==> src/rtl/rgb2gray_stream_if.sv <==
// Pixel stream bundle between the RGB source, the luma converter and the Sobel window logic.
// The master side feeds RGB pixels and consumes tagged gray pixels; the slave side is the converter.
interface rgb2gray_stream_if #(
    parameter int COL_W = 10,
    parameter int ROW_W = 9
);
    logic             frame_start;
    logic             rgb_enable;
    logic [23:0]      rgb_data_in;
    logic             gray_valid;
    logic [7:0]       gray_data;
    logic [COL_W-1:0] gray_col;
    logic [ROW_W-1:0] gray_row;
    logic             gray_sol;
    logic             gray_eol;
    logic             gray_eof;

    modport master (
        output frame_start, rgb_enable, rgb_data_in,
        input  gray_valid, gray_data, gray_col, gray_row, gray_sol, gray_eol, gray_eof
    );

    modport slave (
        input  frame_start, rgb_enable, rgb_data_in,
        output gray_valid, gray_data, gray_col, gray_row, gray_sol, gray_eol, gray_eof
    );
endinterface

==> src/rtl/rgb2gray_stream.sv <==
// RGB888 to 8-bit luma converter with a 3-stage pipeline; every output pixel carries its
// raster position and line/frame markers so downstream window logic stays aligned.
module rgb2gray_stream #(
    parameter int IMG_WIDTH  = 640,
    parameter int IMG_HEIGHT = 480,
    parameter int COL_W      = 10,
    parameter int ROW_W      = 9
) (
    input logic clk,
    input logic rst_p,
    rgb2gray_stream_if.slave bus
);

    logic [COL_W-1:0] col_cnt;
    logic [ROW_W-1:0] row_cnt;
    logic [COL_W-1:0] tag_col;
    logic [ROW_W-1:0] tag_row;
    logic             tag_last_col;
    logic             tag_last_row;

    logic             s1_valid;
    logic [15:0]      s1_prod_r;
    logic [15:0]      s1_prod_g;
    logic [15:0]      s1_prod_b;
    logic [COL_W-1:0] s1_col;
    logic [ROW_W-1:0] s1_row;

    logic             s2_valid;
    logic [17:0]      s2_sum;
    logic [COL_W-1:0] s2_col;
    logic [ROW_W-1:0] s2_row;
    logic [9:0]       s2_shift;
    logic [7:0]       s2_luma;

    // A frame_start coinciding with a pixel re-tags that very pixel as the frame origin.
    always_comb begin
        tag_col      = bus.frame_start ? '0 : col_cnt;
        tag_row      = bus.frame_start ? '0 : row_cnt;
        tag_last_col = (tag_col == COL_W'(IMG_WIDTH - 1));
        tag_last_row = (tag_row == ROW_W'(IMG_HEIGHT - 1));
    end

    always_ff @(posedge clk or posedge rst_p) begin
        if (rst_p) begin
            col_cnt <= '0;
            row_cnt <= '0;
        end else if (bus.rgb_enable) begin
            if (tag_last_col) begin
                col_cnt <= '0;
                row_cnt <= tag_last_row ? '0 : tag_row + ROW_W'(1);
            end else begin
                col_cnt <= tag_col + COL_W'(1);
                row_cnt <= tag_row;
            end
        end else if (bus.frame_start) begin
            col_cnt <= '0;
            row_cnt <= '0;
        end
    end

    always_ff @(posedge clk or posedge rst_p) begin
        if (rst_p) begin
            s1_valid  <= 1'b0;
            s1_prod_r <= '0;
            s1_prod_g <= '0;
            s1_prod_b <= '0;
            s1_col    <= '0;
            s1_row    <= '0;
        end else begin
            s1_valid <= bus.rgb_enable;
            if (bus.rgb_enable) begin
                s1_prod_r <= 16'(bus.rgb_data_in[23:16]) * 16'd77;
                s1_prod_g <= 16'(bus.rgb_data_in[15:8])  * 16'd150;
                s1_prod_b <= 16'(bus.rgb_data_in[7:0])   * 16'd29;
                s1_col    <= tag_col;
                s1_row    <= tag_row;
            end
        end
    end

    always_ff @(posedge clk or posedge rst_p) begin
        if (rst_p) begin
            s2_valid <= 1'b0;
            s2_sum   <= '0;
            s2_col   <= '0;
            s2_row   <= '0;
        end else begin
            s2_valid <= s1_valid;
            if (s1_valid) begin
                s2_sum <= 18'(s1_prod_r) + 18'(s1_prod_g) + 18'(s1_prod_b) + 18'd128;
                s2_col <= s1_col;
                s2_row <= s1_row;
            end
        end
    end

    // The weights sum to 256 so overflow cannot occur with 8-bit inputs; the clamp is a guard.
    always_comb begin
        s2_shift = 10'(s2_sum >> 8);
        s2_luma  = (|s2_shift[9:8]) ? 8'hFF : s2_shift[7:0];
    end

    always_ff @(posedge clk or posedge rst_p) begin
        if (rst_p) begin
            bus.gray_valid <= 1'b0;
            bus.gray_data  <= '0;
            bus.gray_col   <= '0;
            bus.gray_row   <= '0;
            bus.gray_sol   <= 1'b0;
            bus.gray_eol   <= 1'b0;
            bus.gray_eof   <= 1'b0;
        end else begin
            bus.gray_valid <= s2_valid;
            bus.gray_sol   <= s2_valid && (s2_col == '0);
            bus.gray_eol   <= s2_valid && (s2_col == COL_W'(IMG_WIDTH - 1));
            bus.gray_eof   <= s2_valid && (s2_col == COL_W'(IMG_WIDTH - 1))
                                       && (s2_row == ROW_W'(IMG_HEIGHT - 1));
            if (s2_valid) begin
                bus.gray_data <= s2_luma;
                bus.gray_col  <= s2_col;
                bus.gray_row  <= s2_row;
            end
        end
    end

endmodule

==> src/flat_wrapper.sv <==
// flat-port wrapper written by rule: the top's interface ports become plain ports
module rgb2gray_stream_flat 
#(
    parameter int IMG_WIDTH  = 640,
    parameter int IMG_HEIGHT = 480,
    parameter int COL_W      = 10,
    parameter int ROW_W      = 9
)
  (clk, rst_p, bus_frame_start, bus_rgb_enable, bus_rgb_data_in, bus_gray_valid, bus_gray_data, bus_gray_col, bus_gray_row, bus_gray_sol, bus_gray_eol, bus_gray_eof);
  rgb2gray_stream_if #(.COL_W(COL_W), .ROW_W(ROW_W)) bus_i ();
  input logic clk;
  input logic rst_p;
  input wire logic [$bits(bus_i.frame_start)-1:0] bus_frame_start;
  input wire logic [$bits(bus_i.rgb_enable)-1:0] bus_rgb_enable;
  input wire logic [$bits(bus_i.rgb_data_in)-1:0] bus_rgb_data_in;
  output wire logic [$bits(bus_i.gray_valid)-1:0] bus_gray_valid;
  output wire logic [$bits(bus_i.gray_data)-1:0] bus_gray_data;
  output wire logic [$bits(bus_i.gray_col)-1:0] bus_gray_col;
  output wire logic [$bits(bus_i.gray_row)-1:0] bus_gray_row;
  output wire logic [$bits(bus_i.gray_sol)-1:0] bus_gray_sol;
  output wire logic [$bits(bus_i.gray_eol)-1:0] bus_gray_eol;
  output wire logic [$bits(bus_i.gray_eof)-1:0] bus_gray_eof;
  assign bus_i.frame_start = bus_frame_start;
  assign bus_i.rgb_enable = bus_rgb_enable;
  assign bus_i.rgb_data_in = bus_rgb_data_in;
  assign bus_gray_valid = bus_i.gray_valid;
  assign bus_gray_data = bus_i.gray_data;
  assign bus_gray_col = bus_i.gray_col;
  assign bus_gray_row = bus_i.gray_row;
  assign bus_gray_sol = bus_i.gray_sol;
  assign bus_gray_eol = bus_i.gray_eol;
  assign bus_gray_eof = bus_i.gray_eof;
  rgb2gray_stream #(.IMG_WIDTH(IMG_WIDTH), .IMG_HEIGHT(IMG_HEIGHT), .COL_W(COL_W), .ROW_W(ROW_W)) u_core (.clk(clk), .rst_p(rst_p), .bus(bus_i));
endmodule
==> config.mk <==
export PLATFORM = asap7
export DESIGN_NAME = rgb2gray_stream_flat
export DESIGN_NICKNAME = d
export VERILOG_FILES = /design/src/rtl/rgb2gray_stream_if.sv /design/src/rtl/rgb2gray_stream.sv /design/src/flat_wrapper.sv
export SDC_FILE = /design/constraint.sdc
export NUM_CORES = 1
export LEC_CHECK = 0
export BUFFER_PORTS_ARGS = -buffer_cell BUFx2_ASAP7_75t_R
export CAP_MARGIN = 40
export CORE_ASPECT_RATIO = 0.5
export CORE_MARGIN = 1
export CORE_UTILIZATION = 55
export CORNER = TC
export DETAILED_ROUTE_END_ITERATION = 8
export PLACE_DENSITY = 0.75
export REMOVE_ABC_BUFFERS = 1
export SETUP_SLACK_MARGIN = 15.0
export SLEW_MARGIN = 20
export SYNTH_ARGS = -nofsm -noshare
export SYNTH_HDL_FRONTEND = slang
export SYNTH_SLANG_ARGS = --single-unit
==> constraint.sdc <==
# times in ps, capacitances in fF
create_clock -name clk -period 1100 [get_ports clk]
set_clock_uncertainty 10 [all_clocks]
set_input_delay 165 -clock clk [delete_from_list [all_inputs] [get_ports clk]]
set_output_delay 165 -clock clk [all_outputs]
set_load 1 [all_outputs]
==> asap7_excerpts/config.mk <==
# From asap7/config.mk (excerpt)
# A value set with ?= is a default, which the design's own settings replace.
export DONT_USE_CELLS          = *x1p*_ASAP7* *xp*_ASAP7*
export DONT_USE_CELLS          += SDF* ICG*
export IO_PLACER_H             ?= M4
export IO_PLACER_V             ?= M5
export PLACE_DENSITY ?= 0.60
export MIN_ROUTING_LAYER       ?= M2
export MIN_CLK_ROUTING_LAYER   ?= M4
export MAX_ROUTING_LAYER       ?= M7
==> asap7_excerpts/tech.lef <==
# From asap7/lef/asap7_tech_1x_201209.lef (excerpt)
LAYER M2
  TYPE ROUTING ;
  DIRECTION HORIZONTAL ;
  WIDTH 0.018 ;
  PITCH 0.045 0.036 ;
END M2
LAYER M3
  TYPE ROUTING ;
  DIRECTION VERTICAL ;
  PITCH 0.036 ;
  WIDTH 0.018 ;
END M3
LAYER M4
  TYPE ROUTING ;
  DIRECTION HORIZONTAL ;
  PITCH 0.048 ;
  WIDTH 0.024 ;
END M4
LAYER M5
  TYPE ROUTING ;
  DIRECTION VERTICAL ;
  PITCH 0.048 ;
  WIDTH 0.024 ;
END M5
LAYER M6
  TYPE ROUTING ;
  DIRECTION HORIZONTAL ;
  PITCH 0.064 ;
  WIDTH 0.032 ;
END M6
LAYER M7
  TYPE ROUTING ;
  DIRECTION VERTICAL ;
  PITCH 0.064 ;
  WIDTH 0.032 ;
  TYPE ROUTING ;
  DIRECTION VERTICAL ;
END M7
# From asap7/lef/asap7sc7p5t_28_R_1x_220121a.lef (excerpt)
SITE asap7sc7p5t
  CLASS CORE ;
  SIZE 0.054 BY 0.270 ;
END asap7sc7p5t
==> asap7_excerpts/setRC.tcl <==
# From asap7/setRC.tcl (excerpt)
# kohm/um and fF/um, for estimates until the routed wires are extracted.
set_layer_rc -layer M2 -resistance 4.62311E-02 -capacitance 1.84542E-01
set_layer_rc -layer M3 -resistance 3.63251E-02 -capacitance 1.53955E-01
set_layer_rc -layer M4 -resistance 2.03083E-02 -capacitance 1.89434E-01
set_layer_rc -layer M5 -resistance 1.93005E-02 -capacitance 1.71593E-01
set_layer_rc -layer M6 -resistance 1.18619E-02 -capacitance 1.76146E-01
set_layer_rc -layer M7 -resistance 1.25311E-02 -capacitance 1.47030E-01
set_wire_rc -signal -resistance 3.23151E-02 -capacitance 1.73323E-01
set_wire_rc -clock -resistance 5.13971E-02 -capacitance 1.44549E-01
==> asap7_excerpts/cells.lib <==
/* An excerpt, not the whole library; the values are those that the flow read. It holds, for a
   selection of cell families, the type with the most instances after synthesis. Some cells of the
   worst setup path after synthesis are included. Delay tables are given for some arcs of that path,
   cut to the rows and columns near its slews and loads. Where several tables fit an arc's edges,
   the slowest sets its delay; tables that set no delay on this path are left out. The other tables
   are samples, cut to their first index points. All files have the units and conditions of the
   first. Other cells, attributes and tables are omitted. */
/* asap7/lib/NLDM/asap7sc7p5t_AO_RVT_TT_nldm_211120.lib.gz */
library (asap7sc7p5t_AO_RVT_TT_nldm_211120) {
  delay_model : table_lookup;
  capacitive_load_unit (1,ff);
  leakage_power_unit : "1pW";
  time_unit : "1ps";
  voltage_unit : "1V";
  input_threshold_pct_fall : 50;
  input_threshold_pct_rise : 50;
  nom_temperature : 25;
  nom_voltage : 0.7;
  output_threshold_pct_fall : 50;
  output_threshold_pct_rise : 50;
  slew_lower_threshold_pct_fall : 10;
  slew_lower_threshold_pct_rise : 10;
  slew_upper_threshold_pct_fall : 90;
  slew_upper_threshold_pct_rise : 90;
  operating_conditions (PVT_0P7V_25C) {
    process : 1;
    temperature : 25;
    voltage : 0.7;
  }
  lu_table_template (delay_template_7x7_x1) {
    variable_1 : input_net_transition;
    variable_2 : total_output_net_capacitance;
  }
  cell (AO21x1_ASAP7_75t_R) {
    area : 0.08748;
    pin (Y) {
      direction : output;
      function : "(A1 * A2) + (B)";
      timing () {
        related_pin : "A1";
        timing_sense : positive_unate;
        timing_type : combinational;
        cell_fall (delay_template_7x7_x1) {
          index_1 ("5, 10, 20, 40");
          index_2 ("0.72, 1.44");
          values ( \
            "19.7031, 22.7409", \
            "21.1685, 24.2102", \
            "24.4273, 27.4572", \
            "29.9196, 33.0527" \
          );
        }
      }
    }
    pin (A1) {
      direction : input;
      capacitance : 0.556025;
    }
    pin (A2) {
      direction : input;
      capacitance : 0.57002;
    }
    pin (B) {
      direction : input;
      capacitance : 0.570737;
    }
  }
}
/* asap7/lib/NLDM/asap7sc7p5t_INVBUF_RVT_TT_nldm_220122.lib.gz */
library (asap7sc7p5t_INVBUF_RVT_TT_nldm_211120) {
  lu_table_template (delay_template_7x7_x1) {
    variable_1 : input_net_transition;
    variable_2 : total_output_net_capacitance;
  }
  cell (BUFx2_ASAP7_75t_R) {
    area : 0.0729;
    pin (Y) {
      direction : output;
      function : "A";
      timing () {
        related_pin : "A";
        timing_sense : positive_unate;
        timing_type : combinational;
        cell_fall (delay_template_7x7_x1) {
          index_1 ("5, 10");
          index_2 ("2.88, 5.76, 11.52, 23.04");
          values ( \
            "21.5177, 26.7805, 36.4587, 55.2937", \
            "23.2247, 28.4881, 38.1668, 57.0363" \
          );
        }
      }
    }
    pin (A) {
      direction : input;
      capacitance : 0.534279;
    }
  }
  cell (INVx1_ASAP7_75t_R) {
    area : 0.04374;
    leakage_power () {
      value : 51.1588;
    }
    pin (Y) {
      direction : output;
      function : "!A";
    }
    pin (A) {
      direction : input;
      capacitance : 0.619928;
    }
  }
}
/* asap7/lib/NLDM/asap7sc7p5t_OA_RVT_TT_nldm_211120.lib.gz */
library (asap7sc7p5t_OA_RVT_TT_nldm_211120) {
  lu_table_template (delay_template_7x7_x1) {
    variable_1 : input_net_transition;
    variable_2 : total_output_net_capacitance;
  }
  cell (OA21x2_ASAP7_75t_R) {
    area : 0.10206;
    pin (Y) {
      direction : output;
      function : "(A1 * B) + (A2 * B)";
      timing () {
        related_pin : "A1";
        timing_sense : positive_unate;
        timing_type : combinational;
        cell_fall (delay_template_7x7_x1) {
          index_1 ("5, 10, 20");
          index_2 ("1.44, 2.88");
          values ( \
            "23.8591, 27.3456", \
            "25.1168, 28.5936", \
            "27.6404, 31.1131" \
          );
        }
      }
    }
    pin (A1) {
      direction : input;
      capacitance : 0.554684;
    }
    pin (A2) {
      direction : input;
      capacitance : 0.584891;
    }
    pin (B) {
      direction : input;
      capacitance : 0.572654;
    }
  }
}
/* asap7/lib/NLDM/asap7sc7p5t_SEQ_RVT_TT_nldm_220123.lib */
library (asap7sc7p5t_SEQ_RVT_TT_nldm_220123) {
  power_lut_template (passive_power_template_7x1) {
    variable_1 : input_transition_time;
  }
  cell (DFFASRHQNx1_ASAP7_75t_R) {
    area : 0.37908;
    leakage_power () {
      value : 288.555;
    }
    pin (QN) {
      direction : output;
      function : "IQN";
    }
    pin (CLK) {
      direction : input;
      capacitance : 0.462899;
      internal_power () {
        when : "(!D * !RESETN * !SETN * !QN)";
        rise_power (passive_power_template_7x1) {
          index_1 ("5, 10, 20");
          values ( \
            "0.267014, 0.264108, 0.259228" \
          );
        }
      }
    }
    pin (D) {
      direction : input;
      capacitance : 0.561679;
    }
    pin (RESETN) {
      direction : input;
      capacitance : 0.73979;
    }
    pin (SETN) {
      direction : input;
      capacitance : 1.07945;
    }
    ff (IQN,IQNN) {
      clear : "!SETN";
      clocked_on : "CLK";
      next_state : "!D";
      preset : "!RESETN";
    }
  }
}
/* asap7/lib/NLDM/asap7sc7p5t_SIMPLE_RVT_TT_nldm_211120.lib.gz */
library (asap7sc7p5t_SIMPLE_RVT_TT_nldm_211120) {
  lu_table_template (delay_template_7x7_x1) {
    variable_1 : input_net_transition;
    variable_2 : total_output_net_capacitance;
  }
  cell (AND2x2_ASAP7_75t_R) {
    area : 0.08748;
    leakage_power () {
      value : 149.786;
    }
    pin (Y) {
      direction : output;
      function : "(A * B)";
    }
    pin (A) {
      direction : input;
      capacitance : 0.483326;
    }
    pin (B) {
      direction : input;
      capacitance : 0.526322;
    }
  }
  cell (MAJx2_ASAP7_75t_R) {
    area : 0.13122;
    pin (Y) {
      direction : output;
      function : "(A * B) + (A * C) + (B * C)";
      timing () {
        related_pin : "B";
        timing_sense : positive_unate;
        timing_type : combinational;
        when : "(A * !C)";
        cell_fall (delay_template_7x7_x1) {
          index_1 ("10, 20, 40, 80");
          index_2 ("1.44, 2.88");
          values ( \
            "30.0262, 33.5623", \
            "32.8872, 36.4411", \
            "39.22, 42.7396", \
            "49.059, 52.7693" \
          );
        }
      }
    }
    pin (A) {
      direction : input;
      capacitance : 0.597618;
    }
    pin (B) {
      direction : input;
      capacitance : 1.12771;
    }
    pin (C) {
      direction : input;
      capacitance : 0.95901;
    }
  }
  cell (XOR2x2_ASAP7_75t_R) {
    area : 0.16038;
    pin (Y) {
      direction : output;
      function : "(A * !B) + (!A * B)";
      timing () {
        related_pin : "A";
        timing_sense : negative_unate;
        timing_type : combinational;
        when : "B";
        cell_rise (delay_template_7x7_x1) {
          index_1 ("10, 20, 40");
          index_2 ("1.44, 2.88, 5.76");
          values ( \
            "33.7981, 37.603, 44.1245", \
            "37.0541, 40.8184, 47.3287", \
            "42.2355, 46.0374, 52.5525" \
          );
        }
      }
    }
    pin (A) {
      direction : input;
      capacitance : 0.920837;
    }
    pin (B) {
      direction : input;
      capacitance : 0.972031;
    }
  }
}
==> Use of the excerpt's cells after synthesis <==
{ "synth_cell_usage": {"columns": ["lib_cell", "n", "total_area_um2"], "rows": [
  ["DFFASRHQNx1", 142, 53.829],
  ["INVx1", 103, 4.505],
  ["AND2x2", 79, 6.911],
  ["OA21x2", 74, 7.552],
  ["AO21x1", 73, 6.386],
  ["BUFx2", 49, 3.572],
  ["XOR2x2", 38, 6.094],
  ["MAJx2", 22, 2.887],
  ["other types (40)", 549, 65.712],
  ["all cells", 1129, 157.449]
]} }

==> Worst setup path after synthesis, arc by arc <==
Ideal clock, no wire load.
{ "synth_path_start": {"path_kind": "input to register", "port_arrival_ps": 165.0} }
{ "synth_arcs": {"columns": ["lib_cell", "arc", "edges", "in_slew_ps", "fanout", "load_cap_fF", "cell_delay_ps", "t_out_ps"], "rows": [
  ["BUFx2", "A -> Y", "fall -> fall", 0.0, 10, 6.33, 26.0, 191.0],
  ["INVx1", "A -> Y", "fall -> rise", 25.5, 4, 5.05, 31.7, 222.7],
  ["FAx1", "CI -> CON", "rise -> fall", 48.0, 5, 3.61, 44.9, 267.6],
  ["FAx1", "CON -> SN", "fall -> rise", 64.7, 3, 2.46, 40.8, 308.4],
  ["XNOR2x2", "B -> Y", "rise -> fall", 80.6, 1, 1.49, 48.0, 356.4],
  ["FAx1", "CI -> CON", "fall -> rise", 13.0, 5, 2.95, 38.8, 395.2],
  ["FAx1", "CON -> SN", "rise -> fall", 71.2, 2, 1.04, 25.4, 420.6],
  ["INVx1", "A -> Y", "fall -> rise", 35.2, 2, 2.33, 23.8, 444.4],
  ["FAx1", "CI -> CON", "rise -> fall", 28.7, 2, 1.96, 29.1, 473.5],
  ["MAJx2", "B -> Y", "fall -> fall", 39.4, 1, 0.55, 36.9, 510.4],
  ["OA22x2", "A1 -> Y", "fall -> fall", 10.5, 2, 1.52, 26.4, 536.8],
  ["AO21x1", "A1 -> Y", "fall -> fall", 12.5, 1, 0.55, 21.3, 558.0],
  ["OA21x2", "A1 -> Y", "fall -> fall", 9.2, 2, 1.44, 24.9, 582.9],
  ["XOR2x2", "A -> Y", "fall -> rise", 11.3, 1, 0.57, 31.9, 614.9],
  ["AO21x1", "A2 -> Y", "rise -> rise", 9.0, 1, 0.56, 17.3, 632.2]
]} }
{ "synth_capture": {"t_arrival_ps": 632.2, "t_required_ps": 1070.9, "slack_ps": 438.7} }

==> run summary <==
====================================================================================
Run status                                                              finished clean
Routed wire length per instance                                             1.811 um
Hold buffer count at cts                                                           0
Clock buffers created by TritonCTS                                                17
Die outline width                                                           25.93 um
Transition time at the pin with the least slew margin                       219.9 ps
Placement Setup Slack                                                       349.0 ps
Maximum buffer depth of the clock tree                                             2
Final standard cell utilization of the core                                   61.39%
Startpoint type of the worst setup path                                   input port
Number of storage elements in the synthesis netlist                              142
Weighted congestion at the end of routability-driven global placement         0.5720
Final hold violation count                                                         0
Worst-path fanout max                                                             21
CTS tree                                                                       built
Post-route DRC                                                                     0
Setup repair after global routing missed its margin                               no
Number of cell rows                                                               44
Biggest area consumer among synthesized cells                           DFFASRHQNx1_ASAP7_75t_R
Buffers on Ports                                                                  58
Final TNS setup                                                                 0 ps
Dominant register cell in the synthesized netlist                       DFFASRHQNx1_ASAP7_75t_R
Post-synthesis async set-or-reset flop share                                  100.0%
Die Footprint                                                             362.0 um^2
Via count of the routed design                                                10.12k
Number of different library cells in the post-synthesis netlist                   48
Detailed-routing iteration count for the pre-antenna-repair pass                   4
Headroom to the max-slew limit                                                31.28%
Initial core utilization                                                      55.53%
Min Clock Period, post-route                                                677.3 ps
P_leak                                                                      117.7 nW
P per Cell Area                                                         5597 nW/um^2
Resized Gates After CTS                                                            0
Cell-internal power                                                        0.5969 mW
Final setup fails                                                                  0
Worst path cell trace                                                   BUFx2, INVx1, FAx1, AND3x1, INVx1, FAx1, INVx1, FAx1, MAJx2, OA22x2, AO21x1, OA21x2, XOR2x2, AO21x1
Share of power burned in the clock network                                     19.2%
Ratio of cells with drive above 1 in the final layout                         35.55%
Routed Antenna Nets                                                                0
Number of max-cap violations                                                       0
Buffer type at the clock tree root                                      BUFx8_ASAP7_75t_R
Growth of design area from synthesis to finish                                10.56%
Kind of end point of the critical path                                          flop
Instance count after placement with tap cells included                          1367
Max-slew violation total from the final report                                     0
Sw power                                                                   0.3773 mW
Most area-consuming cells after synthesis                               DFFASRHQNx1_ASAP7_75t_R, XNOR2x2_ASAP7_75t_R, OA21x2_ASAP7_75t_R, AND2x2_ASAP7_75t_R, NAND2x1_ASAP7_75t_R
Share of total power in sequential cells                                       20.0%
Worst skew pair latency                                                        85 ps
Final antenna diode count                                                          0
Post-Synthesis Cells                                                            1129
Worst path arrival time                                                       720 ps
Vias/cell                                                                      7.231
Clock-pin slew on the worst setup and hold paths                               13 ps
Top-area cell type share of the netlist area                                  34.19%
Ys Warns                                                                           1
Number of DRC violations after detailed-routing iteration 0                      218
GR Overflow Total                                                                  0
Post-DP HPWL                                                                1.908 mm
Synthesized area                                                          157.4 um^2
Boundary Pins                                                                     59
Number of buffers inserted to repair setup after CTS                               0
Worst hold path type                                                    flop to flop
First-pass GRT wire length                                                  4.310 mm
Upper clock frequency limit                                                 1477 MHz
Maximum level of the CTS H-tree                                                    4
Slowest CP cell                                                         FAx1_ASAP7_75t_R
Maximum number of pins on one net before global-route repair                      80
Sinks on the clock net                                                           142
Switching portion of total power                                              38.73%
Via count of the first global-routing pass                                      9505
IR Drop Worst-Case VDD                                                      3.171 mV
Post-synthesis area per instance                                         0.1395 um^2
Req. time, crit path                                                         1143 ps
Final setup slack of the worst path                                         422.7 ps
Total wire length                                                           2.534 mm
Net count, final                                                                1353
Vertical die dimension                                                      13.96 um
Combinational share of power                                                   60.7%
Worst stage delay on the critical path                                        113 ps
Core outline area                                                         283.6 um^2
Kind of critical path                                                   input port to flop
Number of standard cells in the final layout excluding fillers                  1399
Final cycle utilization of the critical path                                  61.57%
All-layer global routing usage                                                8.871%
Sequential fraction of the synthesis area                                     34.19%
====================================================================================
==> cell usage in the layout (no fill, tap or decap), types with 6 or more instances in the layout <==
master | synthesis | layout
MAJx2_ASAP7_75t_R | 22 | 22
BUFx2_ASAP7_75t_R | 49 | 61
AND2x2_ASAP7_75t_R | 79 | 79
OR5x1_ASAP7_75t_R | 6 | 6
OA21x2_ASAP7_75t_R | 74 | 74
DFFASRHQNx1_ASAP7_75t_R | 142 | 142
INVx1_ASAP7_75t_R | 103 | 100
OA22x2_ASAP7_75t_R | 7 | 7
AO31x2_ASAP7_75t_R | 7 | 7
AOI21x1_ASAP7_75t_R | 41 | 41
NOR2x1_ASAP7_75t_R | 59 | 59
AO32x1_ASAP7_75t_R | 7 | 7
AO221x1_ASAP7_75t_R | 8 | 8
XNOR2x2_ASAP7_75t_R | 75 | 75
NAND3x1_ASAP7_75t_R | 8 | 8
OA31x2_ASAP7_75t_R | 6 | 6
OR4x1_ASAP7_75t_R | 10 | 10
INVx4_ASAP7_75t_R | 0 | 7
AOI211x1_ASAP7_75t_R | 6 | 6
AO21x1_ASAP7_75t_R | 73 | 73
FAx1_ASAP7_75t_R | 27 | 27
OR3x1_ASAP7_75t_R | 47 | 47
XOR2x2_ASAP7_75t_R | 38 | 38
BUFx3_ASAP7_75t_R | 1 | 6
AND4x1_ASAP7_75t_R | 10 | 10
OAI21x1_ASAP7_75t_R | 22 | 22
TIEHIx1_ASAP7_75t_R | 1 | 142
OR2x2_ASAP7_75t_R | 34 | 34
OA211x2_ASAP7_75t_R | 9 | 9
AND3x1_ASAP7_75t_R | 43 | 43
BUFx16f_ASAP7_75t_R | 0 | 18
NAND2x1_ASAP7_75t_R | 77 | 77
==> through the flow <==
step | area, um^2 | power, mW | hold slack [ps]
final | 174.1 | 0.9743 | 40.80
after global routing | 174.1 | 1.011 | 42.02
after CTS | 174.1 | 0.9773 | 41.58
after detailed placement | 167.1 | 0.7896 | 47.07
after global placement | 166.5 | 0.7797 | 47.17
after floorplan | 159.1 | 0.7312 | 45.15
==> power by group through the flow <==
| stage | Sequential [mW] | Clock, mW | Combinational, mW |
|---|---|---|---|
| after floorplan | 0.193 | 0 | 0.538 |
| after global placement | 0.197 | 0 | 0.583 |
| after detailed placement | 0.198 | 0 | 0.592 |
| after CTS | 0.195 | 0.189 | 0.593 |
| after global routing | 0.198 | 0.193 | 0.620 |
| final | 0.195 | 0.187 | 0.592 |
==> worst max-delay path, delay by kind of cell <==
| family | cells | cell delay, ps |
|---|---|---|
| fa+ha+maj | 4 | 256 |
| compound gates | 4 | 93 |
| simple gates | 1 | 37 |
| buf+inv | 4 | 132 |
| xor+xnor | 1 | 32 |
==> cells in the mapped netlist, types with 27 or more instances <==
cell,count
DFFASRHQNx1_ASAP7_75t_R,142
INVx1_ASAP7_75t_R,103
AND2x2_ASAP7_75t_R,79
NAND2x1_ASAP7_75t_R,77
XNOR2x2_ASAP7_75t_R,75
OA21x2_ASAP7_75t_R,74
AO21x1_ASAP7_75t_R,73
NOR2x1_ASAP7_75t_R,59
BUFx2_ASAP7_75t_R,49
OR3x1_ASAP7_75t_R,47
AND3x1_ASAP7_75t_R,43
AOI21x1_ASAP7_75t_R,41
XOR2x2_ASAP7_75t_R,38
OR2x2_ASAP7_75t_R,34
FAx1_ASAP7_75t_R,27
==> per-layer routing <==
metal  part of all wire (%)  global-route usage, %  vias to the layer above  wire [um]
M3                       53                  18.89                      407       1345
M5                      1.9                  2.023                        0         49
M2                       38                  19.79                     5708        964
M1                        -                      -                     3944          -
M7                        0                      0                        -          0
M4                      6.9                  2.356                       57        175
M6                        0                      0                        0          0
==> sequential cells by signal, summed over array words and instances, names as in the netlist <==
signal                 count
u_core.s1_valid            1
u_core.bus.gray_col       10
u_core.s1_prod_g          15
u_core.bus.gray_valid      1
u_core.s2_sum              9
u_core.row_cnt             9
u_core.bus.gray_row        9
u_core.s2_valid            1
u_core.bus.gray_eol        1
u_core.bus.gray_eof        1
u_core.s1_prod_r          15
u_core.bus.gray_sol        1
u_core.s2_col             10
u_core.s1_col             10
u_core.s2_row              9
u_core.s1_row              9
u_core.s1_prod_b          13
u_core.bus.gray_data       8
u_core.col_cnt            10
==> final cells by class <==
cell class,instances,area [um^2]
tie,142,6.211
tap,88,2.566
inverter,103,4.578
sequential,142,53.83
clock buffer,21,5.701
timing repair buffer,66,5.395
fill,1426,109.5
clock inverter,11,1.254
multi-input combinational,826,94.54
==> path summary, 6_finish.rpt <==
check	startpoint	to	slack (ps)	cells after the start
setup / recovery	bus_rgb_data_in[19]	u_core.s1_prod_r[12]$_DFFE_PP0P_	423	14
hold / removal	u_core.s1_col[0]$_DFFE_PP0P_	u_core.s2_col[0]$_DFFE_PP0P_	41	1
setup reg to reg	u_core.s1_prod_r[1]$_DFFE_PP0P_	u_core.s2_sum[13]$_DFFE_PP0P_	482	14
hold reg to reg	u_core.s1_col[0]$_DFFE_PP0P_	u_core.s2_col[0]$_DFFE_PP0P_	41	1
max in group asynchronous	rst_p	u_core.row_cnt[4]$_DFF_PP0_	786	4
min in group asynchronous	rst_p	u_core.s1_row[5]$_DFFE_PP0P_	108	2
==> kinds of logic (layout without fill, tap and decap cells) <==
group / after synthesis / count (layout) / synth area share, %
other: 1 / 142 / 0.02778
and+or+nand+nor: 380 / 380 / 21.93
xor gates and xnor gates: 117 / 117 / 11.95
AOI/OAI and AO/OA: 279 / 279 / 20.73
DFF: 142 / 142 / 34.19
buffers and inverters: 160 / 201 / 5.741
adders and majority gates: 50 / 50 / 5.426
Note: power is estimated with default switching activity, not from simulation.
